`src/rtl/uart_pkg.sv`:
```
// Shared UART definitions: frame-state encoding and the oversampling ratio.
// Used by both the transmitter and the receiver.
package uart_pkg;

  localparam int OVERSAMPLE = 16;
  localparam int TICK_W     = $clog2(OVERSAMPLE);

  typedef enum logic [2:0] {
    IDLE,
    START,
    DATA_SEND,
    PARITY,
    STOP
  } uart_state_e;

  // True on the baud tick that closes the current bit period.
  function automatic logic last_tick(
    input logic              tick_en,
    input logic [TICK_W-1:0] cnt
  );
    return tick_en && (cnt == TICK_W'(OVERSAMPLE - 1));
  endfunction

endpackage

```
`src/rtl/uart_transmitter.sv`:
```
// UART transmitter, 16x oversampled bit timing, LSB-first data.
// Define UART_TX_PARITY_EN to append an even-parity bit after the data bits.
module uart_transmitter
  import uart_pkg::*;
#(
  parameter int DATA_WIDTH = 8
) (
  input  logic                  clk,
  input  logic                  rst,
  input  logic                  baudTick,
  input  logic [DATA_WIDTH-1:0] dataIn,
  input  logic                  tx_start,
  output logic                  tx_ready,
  output logic                  tx,
  output logic                  tx_done
);

  localparam int BIT_W = $clog2(DATA_WIDTH);
  localparam logic [BIT_W-1:0] LAST_BIT = BIT_W'(DATA_WIDTH - 1);

  uart_state_e           state_q, state_d;
  logic [TICK_W-1:0]     tick_q, tick_d;
  logic [BIT_W-1:0]      bit_q, bit_d;
  logic [DATA_WIDTH-1:0] shift_q, shift_d;
  logic                  tx_q, tx_d;
  logic                  done_q, done_d;
  logic                  accept;
  logic                  bit_end;
`ifdef UART_TX_PARITY_EN
  logic                  par_q, par_d;
`endif

  assign tx_ready = (state_q == IDLE);
  assign tx       = tx_q;
  assign tx_done  = done_q;
  assign accept   = tx_start && tx_ready;
  assign bit_end  = last_tick(baudTick, tick_q);

  always_comb begin
    state_d = state_q;
    tick_d  = tick_q;
    bit_d   = bit_q;
    shift_d = shift_q;
    tx_d    = tx_q;
    done_d  = 1'b0;
`ifdef UART_TX_PARITY_EN
    par_d   = par_q;
`endif

    // Bit timing only advances on baud ticks; everything holds otherwise.
    if (state_q != IDLE && baudTick) begin
      tick_d = tick_q + TICK_W'(1);
    end

    unique case (state_q)
      IDLE: begin
        tx_d = 1'b1;
        if (accept) begin
          state_d = START;
          tick_d  = '0;
          bit_d   = '0;
          shift_d = dataIn;
          tx_d    = 1'b0;
`ifdef UART_TX_PARITY_EN
          par_d   = ^dataIn;
`endif
        end
      end
      START: begin
        if (bit_end) begin
          state_d = DATA_SEND;
          tick_d  = '0;
          tx_d    = shift_q[0];
        end
      end
      DATA_SEND: begin
        if (bit_end) begin
          tick_d = '0;
          if (bit_q == LAST_BIT) begin
            bit_d   = '0;
`ifdef UART_TX_PARITY_EN
            state_d = PARITY;
            tx_d    = par_q;
`else
            state_d = STOP;
            tx_d    = 1'b1;
`endif
          end else begin
            bit_d   = bit_q + BIT_W'(1);
            shift_d = shift_q >> 1;
            tx_d    = shift_d[0];
          end
        end
      end
`ifdef UART_TX_PARITY_EN
      PARITY: begin
        if (bit_end) begin
          state_d = STOP;
          tick_d  = '0;
          tx_d    = 1'b1;
        end
      end
`endif
      STOP: begin
        if (bit_end) begin
          state_d = IDLE;
          tick_d  = '0;
          tx_d    = 1'b1;
          done_d  = 1'b1;
        end
      end
      default: begin
        state_d = IDLE;
        tick_d  = '0;
        bit_d   = '0;
        tx_d    = 1'b1;
      end
    endcase
  end

  always_ff @(posedge clk) begin
    if (rst) begin
      state_q <= IDLE;
      tick_q  <= '0;
      bit_q   <= '0;
      shift_q <= '0;
      tx_q    <= 1'b1;
      done_q  <= 1'b0;
`ifdef UART_TX_PARITY_EN
      par_q   <= 1'b0;
`endif
    end else begin
      state_q <= state_d;
      tick_q  <= tick_d;
      bit_q   <= bit_d;
      shift_q <= shift_d;
      tx_q    <= tx_d;
      done_q  <= done_d;
`ifdef UART_TX_PARITY_EN
      par_q   <= par_d;
`endif
    end
  end

endmodule

```
`config.mk`:
```
export PLATFORM = asap7
export DESIGN_NAME = uart_transmitter
export DESIGN_NICKNAME = d
export VERILOG_FILES = /design/src/rtl/uart_pkg.sv /design/src/rtl/uart_transmitter.sv
export SDC_FILE = /design/constraint.sdc
export NUM_CORES = 1
export LEC_CHECK = 0
export BUFFER_PORTS_ARGS = -buffer_cell BUFx4_ASAP7_75t_R
export CAP_MARGIN = 10
export CORE_ASPECT_RATIO = 0.6
export CORE_UTILIZATION = 58
export CORNER = TC
export CTS_CLUSTER_SIZE = 10
export DETAILED_ROUTE_END_ITERATION = 16
export PLACE_DENSITY = 0.8
export SLEW_MARGIN = 40
export SYNTH_ARGS = -nofsm -noshare
export SYNTH_HDL_FRONTEND = slang
export SYNTH_SLANG_ARGS = --single-unit
export TNS_END_PERCENT = 30
```
`constraint.sdc`:
```
# times in ps, capacitances in fF
create_clock -name clk -period 410 [get_ports clk]
set_clock_uncertainty 15 [all_clocks]
set_input_delay 82 -clock clk [delete_from_list [all_inputs] [get_ports clk]]
set_output_delay 82 -clock clk [all_outputs]
set_load 5 [all_outputs]
```
==> key figures <==
Yosys
  • Yosys Warn Count: 1
  • Simple-gate area share of the yosys netlist: 0.295
  • Adder-cell share of the synthesized area: 0.00723
  • Sequential fraction of the synthesis area: 0.322
  • Syn avg cell area: 0.130 um^2
  • Synth top area share: 0.322
  • Synth Instances: 139
  • Largest cells by area after synthesis: DFFHQNx1 (32%), NAND2x1 (6.8%), OA211x2 (5.8%), AO21x1 (5.3%), AOI21x1 (4.5%)
  • Synthesis-stage register bit count: 20
  • Synth Net Count: 151
  • Synth Cell Area: 18.1 um^2
  • XOR/XNOR Fraction of Synth Area: 0.0265
  • Compound-gate portion of the synthesized area: 0.249
  • Synth area leader: DFFHQNx1
  • Largest family of logic cells by synthesized area: simple AND/OR/NAND/NOR gates
  • Yosys cell types: 36

Place
  • Port Buffers: 14
  • Hpwl dp: 227 um
  • Placed instance area: 19.4 um^2
  • Final GP Congestion: 0.513

Timing
  • Final setup viols: 0
  • Final worst path period share: 0.861
  • Max transition margin: 0.587
  • Total negative slack: 0 ps
  • Actual slew at the worst max-slew pin: 132 ps
  • Unrepaired setup endpoints after global routing: no
  • Minimum clock period: 353 ps
  • Peak Freq: 2830 MHz
  • Max-slew violation count: 0
  • Fin. Hold Viols: 0

Run status
  • Outcome: finished clean

CTS
  • CTS tree: built
  • Post-CTS Hold Buffers: 0
  • CTS max path bufs: 2
  • H-tree levels: 1
  • Root Buffer: BUFx2
  • CTS Buf Count: 3
  • Post-CTS resize count: 0
  • Skew-Pair Late Insertion Delay: 47 ps
  • Clk pin slew, worst setup/hold paths: 35 ps
  • # clock sinks: 20
  • Setup Fix Bufs, Post-CTS: 0

Run
  • Total of max-cap violations: 0

Critical path
  • Element type at the critical path end: primary output
  • Critical Path AT: 256 ps
  • Critical path's top delay family: flip-flops
  • CP startpoint kind: flip-flop
  • Critical setup path kind: reg2out
  • Crit-path cells: NAND2x2, OR2x6, INVx8, BUFx4
  • CP max FO: 10
  • Crit path buffers/inverters: 2
  • Slowest cell on the critical path: DFFHQNx1
  • CP required: 313 ps
  • Worst path max stage delay: 93 ps

Final layout
  • Share of layout cells above drive strength 1: 0.347
  • Post-route design area: 19.8 um^2
  • Antenna Cells: 0
  • Multi-input gate area: 10.5 um^2
  • Reg area: 5.83 um^2
  • Fillers: 151
  • Fin nets: 163
  • Fin util: 0.680
  • Area Overhead vs Synth: 9.00%

Hold path
  • Worst Hold Class: in2reg

Power and ir drop
  • Total Power: 235 uW
  • Clk pwr share: 0.127
  • Int Pwr: 141 uW
  • PD cells: 11900 mW/mm^2
  • VDD IR max: 3.12 mV
  • Switching Share: 0.402
  • Logic pwr share: 0.490
  • Leakage: 0.0169 uW
  • Reg power frac: 0.383
  • Net Sw Power: 94.7 uW

GRT
  • Grt total ovfl: 0
  • Largest net degree at the start of global routing: 19
  • Number of global-route vias before repair: 1166
  • All-Layer GR Usage: 0.0687
  • First-pass GRT wire length: 528 um

Floorplanning
  • Core ar.: 29.1 um^2
  • Die ar.: 58.4 um^2
  • Initial Util: 0.624
  • Row cnt: 15
  • Die width: 9.22 um
  • DIE HEIGHT: 6.33 um
  • # IOs: 15

Drt
  • WL final: 306 um
  • Antenna Nets Post-Route: 0
  • WL/cell: 1.70 um
  • Initial DRC count: 35
  • Router iterations before antenna repair: 3
  • DRC violations left: 0
  • Via density per instance: 7.02
  • DR vias: 1263
## stage by stage
| stage | worst slack, ps | hold slack (ps) | instances |
|---|---|---|---|
| final | 57.1 | 38.0 | 180 |
| after floorplan | 115 | 51.0 | 139 |
| after CTS | 59.8 | 37.2 | 180 |
| after detailed placement | 74.3 | 53.7 | 176 |
| after global routing | 50.3 | 36.0 | 180 |
| after global placement | 77.9 | 52.6 | 176 |
## cells by family (layout without fill, tap and decap cells)
logic type / count (synthesis) / in the layout
adder cells (fa/ha/maj): 1 / 1
AO/OA/AOI/OAI: 39 / 39
AND/OR/NAND/NOR: 55 / 55
flip-flops: 20 / 20
XOR/XNOR: 3 / 3
buffers and inverters: 21 / 32
## power by group through the flow
stage	logic, uW	registers, uW	clock network, uW
after global placement	113	92.3	0
after CTS	114	89.9	30.3
after global routing	120	90.9	31.7
final	115	90.0	29.9
after detailed placement	114	92.7	0
after floorplan	115	87.2	0
## cells in the final DEF, fill, tap and decap left out, drive strengths merged
cell    Yosys  layout
INV        12      12
OA21        4       4
AOI211      4       4
AND3        6       6
AO21       11      11
NOR2        9       9
NOR3        1       1
AOI221      1       1
OR3         7       7
AO32        1       1
OR2         5       5
AND4        2       2
NAND3       1       1
NAND2      15      15
AOI21       7       7
OA211       9       9
DFFHQN     20      20
OR4         4       4
XOR2        3       3
AOI22       1       1
AND2        4       4
OAI21       1       1
MAJ         1       1
BUF         9      20
AND5        1       1
## layout make-up
class / instances / area share
Clock buffer: 4 / 0.0170
Timing Repair Buffer: 16 / 0.0811
Sequential cell: 20 / 0.295
Multi-Input combinational cell: 98 / 0.530
Inverter: 12 / 0.0324
Tap cell: 30 / 0.0442
## sequential cells by signal, summed over array words and instances, names as in the netlist
name     cells
tx           1
bit_q        3
state_q      3
tick_q       4
shift_q      8
tx_done      1
## worst paths after layout
check / start / depth (start not counted) / end / slack (ps)
max: state_q[0]$_SDFFE_PP0P_ / 4 / tx_ready / 57
min: rst / 2 / shift_q[7]$_SDFFE_PP0P_ / 38
max reg2reg: state_q[0]$_SDFFE_PP0P_ / 6 / shift_q[6]$_SDFFE_PP0P_ / 66
min reg2reg: tick_q[1]$_SDFF_PP0_ / 2 / tick_q[1]$_SDFF_PP0_ / 52
## synth_stat cells (all sizes together)
| library cell | n |
|---|---|
| DFFHQN | 20 |
| NAND2 | 15 |
| INV | 12 |
| AO21 | 11 |
| BUF | 9 |
| NOR2 | 9 |
| OA211 | 9 |
| AOI21 | 7 |
| OR3 | 7 |
| AND3 | 6 |
| OR2 | 5 |
| AND2 | 4 |
| AOI211 | 4 |
| OA21 | 4 |
| OR4 | 4 |
| XOR2 | 3 |
| AND4 | 2 |
| AND5 | 1 |
| AO32 | 1 |
| AOI221 | 1 |
| AOI22 | 1 |
| MAJ | 1 |
| NAND3 | 1 |
| NOR3 | 1 |
| OAI21 | 1 |
## per-layer routing
layer | share of wire | up-vias | routed length (um) | GRT usage
M1 | - | 505 | - | -
M2 | 0.44 | 676 | 134 | 0.167
M7 | 0 | - | 0 | 0
M4 | 0.088 | 11 | 27 | 0.0263
M3 | 0.44 | 71 | 134 | 0.124
M6 | 0 | 0 | 0 | 0
M5 | 0.029 | 0 | 9 | 0.0177
No activity file was read; power rests on OpenSTA's default activity.
